==> src/rtl/mem_loader_pkg.sv <==
// Shared definitions for the memory stream loader.
//   word_size    : data/address width of the memory unit
//   memory_size  : number of addressable words (address arithmetic wraps at this)
//   cnt_width    : width of the remaining-word counter (must hold memory_size)
//   CMD_LOAD/DUMP: frame command bytes
//   state_t      : loader FSM states
//   is_cmd()     : true for a byte that starts a valid frame
package mem_loader_pkg;

    localparam int word_size   = 8;
    localparam int memory_size = 256;
    localparam int cnt_width   = $clog2(memory_size) + 1;

    localparam logic [word_size-1:0] CMD_LOAD = 8'hA5;
    localparam logic [word_size-1:0] CMD_DUMP = 8'h5A;

    typedef enum logic [3:0] {
        IDLE,
        ADDR,
        CNT,
        W_DATA,
        W_STROBE,
        R_ISSUE,
        R_WAIT,
        CHK,
        FINISH
    } state_t;

    function automatic logic is_cmd(input logic [word_size-1:0] b);
        return (b == CMD_LOAD) || (b == CMD_DUMP);
    endfunction

endpackage

==> src/rtl/mem_loader_ptr.sv <==
// Pointer / remaining-count register pair for the memory stream loader.
//   clk        : clock, rising edge
//   rst        : synchronous active-low reset
//   load_ptr   : load the pointer from load_value
//   load_cnt   : load the count from load_value (0 means memory_size words)
//   step       : advance pointer (wrapping) and decrement count
//   load_value : byte supplying pointer or count
//   ptr        : current memory pointer
//   last_step  : high on the step that empties the count
module mem_loader_ptr
    import mem_loader_pkg::*;
(
    input  logic                 clk,
    input  logic                 rst,
    input  logic                 load_ptr,
    input  logic                 load_cnt,
    input  logic                 step,
    input  logic [word_size-1:0] load_value,
    output logic [word_size-1:0] ptr,
    output logic                 last_step
);

    localparam logic [word_size-1:0] PTR_MAX = word_size'(memory_size - 1);

    logic [word_size-1:0] ptr_reg;
    logic [cnt_width-1:0] cnt_reg;

    always_ff @(posedge clk) begin
        if (!rst) begin
            ptr_reg <= '0;
            cnt_reg <= '0;
        end else begin
            if (load_ptr)
                ptr_reg <= load_value;
            else if (step)
                ptr_reg <= (ptr_reg == PTR_MAX) ? '0 : ptr_reg + 1'b1;

            // A zero count byte is the only way to request a full sweep.
            if (load_cnt)
                cnt_reg <= (load_value == '0) ? cnt_width'(memory_size)
                                              : cnt_width'(load_value);
            else if (step)
                cnt_reg <= cnt_reg - 1'b1;
        end
    end

    assign ptr       = ptr_reg;
    assign last_step = step && (cnt_reg == cnt_width'(1));

endmodule

==> src/rtl/mem_stream_loader.sv <==
// Bus-master loader for the RISC-SPM single-port memory. Takes framed bytes
// from a host link and either writes them into memory (LOAD: cmd, addr, count,
// data...) or streams memory back out (DUMP: cmd, addr, count). cpu_hold keeps
// the processor off the bus for the duration of a frame.
// Optional build macro: MEM_LOADER_CHECKSUM_EN -- adds an 8-bit running sum
// over addr/count/data; LOAD takes a trailer byte that must zero the sum,
// DUMP appends the two's complement of the sum.
// Ports:
//   clk, rst (synchronous, active low)
//   in_data/in_valid/in_ready    : host -> loader byte stream
//   out_data/out_valid/out_ready : loader -> host dump stream
//   mem_address, mem_data_out, mem_write : memory bus (write on clk edge)
//   mem_data_in                  : combinational read data
//   cpu_hold : loader owns the bus; done : frame-complete pulse; err : sticky
module mem_stream_loader
    import mem_loader_pkg::*;
(
    input  logic                 clk,
    input  logic                 rst,
    input  logic [word_size-1:0] in_data,
    input  logic                 in_valid,
    output logic                 in_ready,
    output logic [word_size-1:0] out_data,
    output logic                 out_valid,
    input  logic                 out_ready,
    output logic [word_size-1:0] mem_address,
    output logic [word_size-1:0] mem_data_out,
    input  logic [word_size-1:0] mem_data_in,
    output logic                 mem_write,
    output logic                 cpu_hold,
    output logic                 done,
    output logic                 err
);

    state_t state_reg, state_next;
    logic   is_load_reg, is_load_next;
    logic [word_size-1:0] mem_data_out_reg, mem_data_out_next;
    logic [word_size-1:0] out_data_reg, out_data_next;
    logic   in_ready_reg, in_ready_next;
    logic   out_valid_reg, out_valid_next;
    logic   mem_write_reg, mem_write_next;
    logic   cpu_hold_reg, cpu_hold_next;
    logic   done_reg, done_next;
    logic   err_reg, err_next;

    logic   accept, out_fire;
    logic   load_ptr, load_cnt, step, last_step;
    logic [word_size-1:0] ptr;

`ifdef MEM_LOADER_CHECKSUM_EN
    logic [word_size-1:0] sum_reg, sum_next, chk_total;
`endif

    assign accept   = in_valid && in_ready_reg;
    assign out_fire = out_valid_reg && out_ready;

    mem_loader_ptr u_ptr (
        .clk        (clk),
        .rst        (rst),
        .load_ptr   (load_ptr),
        .load_cnt   (load_cnt),
        .step       (step),
        .load_value (in_data),
        .ptr        (ptr),
        .last_step  (last_step)
    );

    always_ff @(posedge clk) begin
        if (!rst) begin
            state_reg        <= IDLE;
            is_load_reg      <= 1'b0;
            mem_data_out_reg <= '0;
            out_data_reg     <= '0;
            in_ready_reg     <= 1'b0;
            out_valid_reg    <= 1'b0;
            mem_write_reg    <= 1'b0;
            cpu_hold_reg     <= 1'b0;
            done_reg         <= 1'b0;
            err_reg          <= 1'b0;
`ifdef MEM_LOADER_CHECKSUM_EN
            sum_reg          <= '0;
`endif
        end else begin
            state_reg        <= state_next;
            is_load_reg      <= is_load_next;
            mem_data_out_reg <= mem_data_out_next;
            out_data_reg     <= out_data_next;
            in_ready_reg     <= in_ready_next;
            out_valid_reg    <= out_valid_next;
            mem_write_reg    <= mem_write_next;
            cpu_hold_reg     <= cpu_hold_next;
            done_reg         <= done_next;
            err_reg          <= err_next;
`ifdef MEM_LOADER_CHECKSUM_EN
            sum_reg          <= sum_next;
`endif
        end
    end

    always_comb begin
        state_next        = state_reg;
        is_load_next      = is_load_reg;
        mem_data_out_next = mem_data_out_reg;
        out_data_next     = out_data_reg;
        err_next          = err_reg;
        load_ptr          = 1'b0;
        load_cnt          = 1'b0;
        step              = 1'b0;
`ifdef MEM_LOADER_CHECKSUM_EN
        sum_next          = sum_reg;
        chk_total         = sum_reg + in_data;
`endif

        case (state_reg)
            IDLE: if (accept) begin
                if (is_cmd(in_data)) begin
                    state_next   = ADDR;
                    is_load_next = (in_data == CMD_LOAD);
                end else begin
                    err_next = 1'b1;
                end
            end
            ADDR: if (accept) begin
                load_ptr   = 1'b1;
                state_next = CNT;
`ifdef MEM_LOADER_CHECKSUM_EN
                sum_next   = in_data;
`endif
            end
            CNT: if (accept) begin
                load_cnt   = 1'b1;
                state_next = is_load_reg ? W_DATA : R_ISSUE;
`ifdef MEM_LOADER_CHECKSUM_EN
                sum_next   = sum_reg + in_data;
`endif
            end
            W_DATA: if (accept) begin
                mem_data_out_next = in_data;
                state_next        = W_STROBE;
`ifdef MEM_LOADER_CHECKSUM_EN
                sum_next          = sum_reg + in_data;
`endif
            end
            W_STROBE: begin
                step = 1'b1;
`ifdef MEM_LOADER_CHECKSUM_EN
                state_next = last_step ? CHK : W_DATA;
`else
                state_next = last_step ? FINISH : W_DATA;
`endif
            end
            R_ISSUE: begin
                // mem_address already shows the pointer; capture the read now.
                out_data_next = mem_data_in;
                state_next    = R_WAIT;
`ifdef MEM_LOADER_CHECKSUM_EN
                sum_next      = sum_reg + mem_data_in;
`endif
            end
            R_WAIT: if (out_fire) begin
                step = 1'b1;
                if (last_step) begin
`ifdef MEM_LOADER_CHECKSUM_EN
                    out_data_next = -sum_reg;
                    state_next    = CHK;
`else
                    state_next    = FINISH;
`endif
                end else begin
                    state_next = R_ISSUE;
                end
            end
            CHK: begin
`ifdef MEM_LOADER_CHECKSUM_EN
                if (is_load_reg) begin
                    if (accept) begin
                        if (chk_total != '0)
                            err_next = 1'b1;
                        state_next = FINISH;
                    end
                end else if (out_fire) begin
                    state_next = FINISH;
                end
`else
                state_next = FINISH;
`endif
            end
            FINISH:  state_next = IDLE;
            default: state_next = IDLE;
        endcase

        // Control outputs are registered decodes of the next state, so they
        // are exact per-state values and read 0 while reset is held.
        in_ready_next  = (state_next inside {IDLE, ADDR, CNT, W_DATA})
                      || (state_next == CHK && is_load_next);
        out_valid_next = (state_next == R_WAIT)
                      || (state_next == CHK && !is_load_next);
        mem_write_next = (state_next == W_STROBE);
        cpu_hold_next  = !(state_next inside {IDLE, FINISH});
        done_next      = (state_next == FINISH);
    end

    assign in_ready     = in_ready_reg;
    assign out_valid    = out_valid_reg;
    assign out_data     = out_data_reg;
    assign mem_write    = mem_write_reg;
    assign mem_data_out = mem_data_out_reg;
    assign mem_address  = ptr;
    assign cpu_hold     = cpu_hold_reg;
    assign done         = done_reg;
    assign err          = err_reg;

endmodule

==> config.mk <==
export PLATFORM = asap7
export DESIGN_NAME = mem_stream_loader
export DESIGN_NICKNAME = d
export VERILOG_FILES = /design/src/rtl/mem_loader_pkg.sv /design/src/rtl/mem_loader_ptr.sv /design/src/rtl/mem_stream_loader.sv
export SDC_FILE = /design/constraint.sdc
export NUM_CORES = 1
export LEC_CHECK = 0
export BUFFER_PORTS_ARGS = -buffer_cell BUFx2_ASAP7_75t_R
export CORE_MARGIN = 1
export CORE_UTILIZATION = 25
export CORNER = TC
export DETAILED_ROUTE_END_ITERATION = 8
export GPL_TIMING_DRIVEN = 0
export HOLD_SLACK_MARGIN = 3.0
export PLACE_DENSITY_LB_ADDON = 0.1
export SLEW_MARGIN = 20
export SYNTH_ARGS = -nofsm -noshare
export SYNTH_HDL_FRONTEND = slang
export SYNTH_SLANG_ARGS = --single-unit
export TNS_END_PERCENT = 1
==> constraint.sdc <==
# times in ps, capacitances in fF
create_clock -name clk -period 260 [get_ports clk]
set_input_delay 52 -clock clk [delete_from_list [all_inputs] [get_ports clk]]
set_output_delay 52 -clock clk [all_outputs]
set_load 1 [all_outputs]
==> results of run 1 <==
## power by group through the flow
stage,Combinational [W],Sequential [W],Clock [W]
2_1_floorplan,0.0000280,0.000209,0
3_3_place_gp,0.0000428,0.000209,0
3_5_place_dp,0.0000423,0.000209,0
4_1_cts,0.0000434,0.000201,0.000132
5_1_grt,0.0000465,0.000201,0.000137
6_report,0.0000442,0.000201,0.000128
## synthesized netlist by cell type, drive strengths merged
cell and number:
XNOR2 3, OA31 2, NOR3 3, AOI211 1, OA211 22, OR3 12, INV 39, AO32 6
AOI21 9, DFFHQN 43, AND3 16, BUF 17, OR4 11, AND5 3, AO21 9, AO31 1
AND4 5, NAND3 2, NOR2 4, AND2 15, NAND2 25, OAI22 4, OR5 1, AO22 1
OAI21 3, OA21 16
## routing by layer
layer / share of wire, % / track usage, %
M4: 6.9 / 1.94
M2: 44 / 13.3
M7: 0 / 0
M3: 46 / 10.7
M5: 3.2 / 1.78
M6: 0 / 0
## worst max-delay path by stage
stage	start	end	slack [ps]
after floorplan	done	out_valid	0.7
after global placement	state_reg[2]	u_ptr.ptr[7]	-22
after detailed placement	state_reg[2]	u_ptr.ptr[7]	-18
after CTS	done	u_ptr.cnt_reg[0]	-5
after global routing	done	cpu_hold	-3
final	state_reg[0]	u_ptr.ptr[3]	2
## layout make-up
cell class | count | area [um^2]
clock inverter | 1 | 0.0729
sequential | 43 | 12.6
timing repair buffer | 62 | 4.81
tap | 86 | 2.51
fill | 689 | 92.8
inverter | 39 | 1.88
clock buffer | 7 | 0.831
buffer | 16 | 1.71
multi-input combinational | 174 | 18.9
## logic make-up after synthesis
logic type	synth area share (%)
simple gates	27.1
buf+inv	10.1
flops	36.3
compound gates	25.1
xor+xnor	1.39
## stage by stage
| stage | hold slack [ps] | cell area [um^2] | setup TNS (ps) | worst slack [ps] |
|---|---|---|---|---|
| after floorplan | 61.8 | 34.5 | 0 | 0.711 |
| after global placement | 68.4 | 40.5 | -181 | -21.9 |
| after detailed placement | 69.0 | 40.5 | -137 | -18.4 |
| after CTS | 21.0 | 42.3 | -13.0 | -5.10 |
| after global routing | 19.2 | 43.2 | -8.94 | -2.82 |
| final | 22.5 | 43.2 | 0 | 1.52 |
## timing repair
item | 4_1_cts | 5_1_grt
resized for setup | 10 | 8
hold buffers | 0 | 0
endpoints found under the setup margin | 17 | 23
pin swaps | 2 | 6
hold endpoints to repair | 0 | 0
gates cloned | 0 | 0
setup buffers | 7 | 7
==> flow_summary.ini, run 1 <==
[critical_path]
critPathTopFamily = simple AND/OR/NAND/NOR gates
worst_r2r_path_depth = 7
ff2ff_setup_slack_ps = 2
crit_buf_inv = 3
crit_chain = BUFx6f, INVx5, OR3x1, BUFx3, OR5x1, XNOR2x2, AO21x1
cpMaxStageDelayCell = DFFHQNx1
cp-start-kind = register
r2r_end = u_ptr.ptr[3]
r2r-start = state_reg[0]
crit_type = register to register
setup.worst_path.end_class = register
arrival_ps = 306
cp_num_cells = 7
crit_path_max_incr_delay_ps = 57
required_ps = 307
crit_path_max_fanout = 9

[detailed_routing]
ant_nets = 0
drc = 0
drt-m2-wl_um = 385
via_per_inst = 6.42
post_drt_wl_per_cell_um = 2.06
dr_wl_m3_um = 406
num_vias = 2746
drt-total-wl_um = 882
drtIter0Drc = 43
first_pass_iters = 3
wl_m4_um = 61

[placement]
place_congestion = 0.527
dp.cells = 407
io_buffer_count = 48
post-dp-hpwl_um = 642

[pwr]
fin_total_pwr_w = 0.000373
leakagePower_nw = 45.8
power_frac_comb_pct = 11.9
p_sw_share_pct = 25.3
clock_power_share_pct = 34.3
p_switching_w = 0.0000943
worst_ir_drop_vdd_mv = 2.53
power_density_mw_per_mm2 = 8620
internal_power_w = 0.000278
seq_power_share_pct = 53.9

[clocking]
cts-root-to-sink-buffers = 2
cts_tree = done
clk_latency_ps = 58
cts.sinks = 43
root_buffer = BUFx4
cts-buffers-inserted = 5
path_clk_slew_ps = 26
ctsHtreeMaxLevel = 2

[die]
fp.coreArea_um2 = 136
dieArea_um2 = 189
row_count = 43
initial_core_util_pct = 25.4
die_x_um = 13.7
die_h_um = 13.7
pin_count = 50

[synth]
synth_seq_cells = 43
yosys.cell_types.count = 32
synth.top_cell.area_share_pct = 36.3
yosysWarningCount = 1
synth_nets = 293
synth_area_um2 = 34.5
synth_top_area_cell = DFFHQNx1
syn-instance-count = 273
avgSynthCellArea_um2 = 0.126
ys_seq_area_share_pct = 36.3
synth_area_leaders = DFFHQNx1 36%, OA211x2 7.4%, NAND2x1 6.3%

[outcome]
status = finished, final reports clean

[sta]
rsz0062_at_grt = true
max_freq_mhz = 3870
slew_headroom_pct = 82.1
maxSlewViolCount = 0
hold_violations = 0
worst_pin_slew_ps = 57.2
setup_viol = 0
fin_crit_sh_pct = 99.4
fin_worst_skew_ps = 3.45
period_needed_ps = 258

[global_route]
grt_max_degree = 14
grt-ovfl-total = 0
grt_first_pass_wirelength_mm = 1.35
grt_usage_pct = 5.67
grt_pass1_vias = 2541

[min_path]
hold_path_class = primary input to register
hp-start = mem_data_in[3]
hold_depth = 2
hold-path-endpoint = out_data[3]

[cells_and_area]
nets = 361
largest_reg_flops = 9
layout-drive-gt1-share_pct = 46.8
finalCoreUtilization_pct = 31.8
syn_to_final_growth_pct = 25.3
stdcell_count = 428
final_cell_mix = 55 x BUFx2, 41 x DFFHQNx1, 33 x INVx1, 24 x NAND2x1, 22 x OA211x2
antenna_cells = 0
final_common_cell = BUFx2

[run]
cap_violations = 0
Note: power is estimated with default switching activity, not from simulation.
==> inputs of run 2 (changes only) <==
--- a/config.mk
+++ b/config.mk
@@ -6,8 +6,9 @@
 export NUM_CORES = 1
 export LEC_CHECK = 0
 export BUFFER_PORTS_ARGS = -buffer_cell BUFx2_ASAP7_75t_R
+export CAP_MARGIN = 30
 export CORE_MARGIN = 1
-export CORE_UTILIZATION = 25
+export CORE_UTILIZATION = 30
 export CORNER = TC
 export DETAILED_ROUTE_END_ITERATION = 8
 export GPL_TIMING_DRIVEN = 0
==> run 2 against run 1 <==
The flow now finishes with violations (setup timing). Routed wire length shrank 5.7%. Die area shrank 14%. Utilization grew 6.5 points. Clock-buffer cell count shrank 1. Critical path type unchanged.
==> flow_summary.ini, run 2 (same netlist as run 1, synthesis figures left out) <==
[outcome]
status = finished, violations left
violations = setup timing

[global_route]
grt_max_degree = 15
grt_first_pass_wirelength_mm = 1.29
grt_usage_pct = 6.19
grt_pass1_vias = 2514
grt-ovfl-total = 0

[critical_path]
arrival_ps = 309
critPathTopFamily = simple AND/OR/NAND/NOR gates
crit_chain = BUFx3, OR3x1, BUFx3, OR5x1, XNOR2x2, AO21x1
cp-start-kind = register
cp_num_cells = 6
required_ps = 307
crit_path_max_fanout = 4
setup.worst_path.end_class = register
crit_path_max_incr_delay_ps = 72
ff2ff_setup_slack_ps = -2
crit_top_cell = BUFx3
r2r-start = state_reg[2]
cpMaxStageDelayCell = DFFHQNx2
r2r_end = u_ptr.ptr[3]
crit_type = register to register
worst_r2r_path_depth = 6
crit_buf_inv = 2

[pwr]
power_density_mw_per_mm2 = 9080
fin_total_pwr_w = 0.000391
seq_power_share_pct = 51.3
clock_power_share_pct = 37.4
leakagePower_nw = 46.5
worst_ir_drop_vdd_mv = 3.18
power_frac_comb_pct = 11.3
p_switching_w = 0.0000954
internal_power_w = 0.000295
p_sw_share_pct = 24.4

[clocking]
clk_latency_ps = 58
cts-root-to-sink-buffers = 2
root_buffer = BUFx4
ctsHtreeMaxLevel = 2
cts_tree = done
cts-buffers-inserted = 5
path_clk_slew_ps = 27
cts.sinks = 43
cts_hold_buf = 0

[cells_and_area]
final_common_cell = BUFx2
syn_to_final_growth_pct = 24.7
nets = 360
regArea_um2 = 12.6
final_cell_mix = 54 x BUFx2, 41 x DFFHQNx1, 34 x INVx1, 24 x NAND2x1, 22 x OA211x2
fillers = 586
largest_reg_flops = 9
multi_input_area_um2 = 18.6
layout-drive-gt1-share_pct = 46.0
antenna_cells = 0
stdcell_count = 419
finalCoreUtilization_pct = 38.2

[sta]
fin_worst_skew_ps = 3.60
setup_viol = 2
max_freq_mhz = 3820
maxSlewViolCount = 0
fin_crit_sh_pct = 101
slew_headroom_pct = 82.8
setup_ws_ps = -1.83
rsz0062_at_grt = true
period_needed_ps = 262
hold_violations = 0
worst_pin_slew_ps = 55.1

[die]
row_count = 39
initial_core_util_pct = 30.7
die_h_um = 12.7
fp.coreArea_um2 = 113
pin_count = 50
dieArea_um2 = 162
die_x_um = 12.7

[detailed_routing]
first_pass_iters = 4
num_vias = 2761
drt-total-wl_um = 832
post_drt_wl_per_cell_um = 1.99
via_per_inst = 6.59
drc = 0
wl_m4_um = 72
drt-m2-wl_um = 362
ant_nets = 0
drtIter0Drc = 55
dr_wl_m3_um = 375

[placement]
place_congestion = 0.539
io_buffer_count = 48
post-dp-hpwl_um = 612
dp.cells = 399
pre_cts_ws_ps = -18.0

[min_path]
hold_path_class = primary input to register
hold_depth = 2
hp-start = mem_data_in[4]
hold-path-endpoint = out_data[4]

[run]
cap_violations = 0
-- run 2: metrics by stage --
step | area [um^2] | hold WS [ps] | TNS [ps]
2_1_floorplan | 34.5 | 61.8 | 0
4_1_cts | 42.3 | 21.5 | -36.7
3_5_place_dp | 40.3 | 68.8 | -127
5_1_grt | 43.0 | 19.4 | -54.0
3_3_place_gp | 40.3 | 68.5 | -142
6_report | 43.0 | 22.3 | -2.91
-- run 2: power groups by stage --
stage          clock (W)  combinational, W  sequential (W)
6_report        0.000146         0.0000442        0.000201
2_1_floorplan          0         0.0000280        0.000209
3_5_place_dp           0         0.0000420        0.000209
5_1_grt         0.000156         0.0000465        0.000201
3_3_place_gp           0         0.0000422        0.000209
4_1_cts         0.000149         0.0000427        0.000201
-- run 2: layout make-up --
class | instances | area share [%]
timing repair buffer | 60 | 11.2
multi-input combinational | 174 | 43.2
buffer | 17 | 4.40
inverter | 39 | 4.23
clock buffer | 6 | 2.20
sequential | 43 | 29.2
clock inverter | 2 | 0.339
tap | 78 | 5.28
-- run 2: worst max path at each step --
stage                             from          endpoint
after floorplan                   done         out_valid
after global placement    state_reg[2]      u_ptr.ptr[7]
after detailed placement  state_reg[2]      u_ptr.ptr[7]
after CTS                 state_reg[2]  u_ptr.cnt_reg[3]
after global routing      state_reg[2]      u_ptr.ptr[3]
final                     state_reg[2]      u_ptr.ptr[3]
-- run 2: timing repair --
action,CTS,global route
gates resized for setup,5,12
setup buffers,8,4
pin swaps,4,8
setup endpoints to repair,17,18
gates cloned,0,0
-- run 2: metal layers --
metal  global-route usage (%)  up-vias  share of wire [%]
M1                          -     1089                  -
M3                       11.4      156                 45
M5                       1.66        0                2.6
M4                       2.00       29                8.7
M2                       15.2     1487                 44
M7                          0        -                  0
M6                          0        0                  0
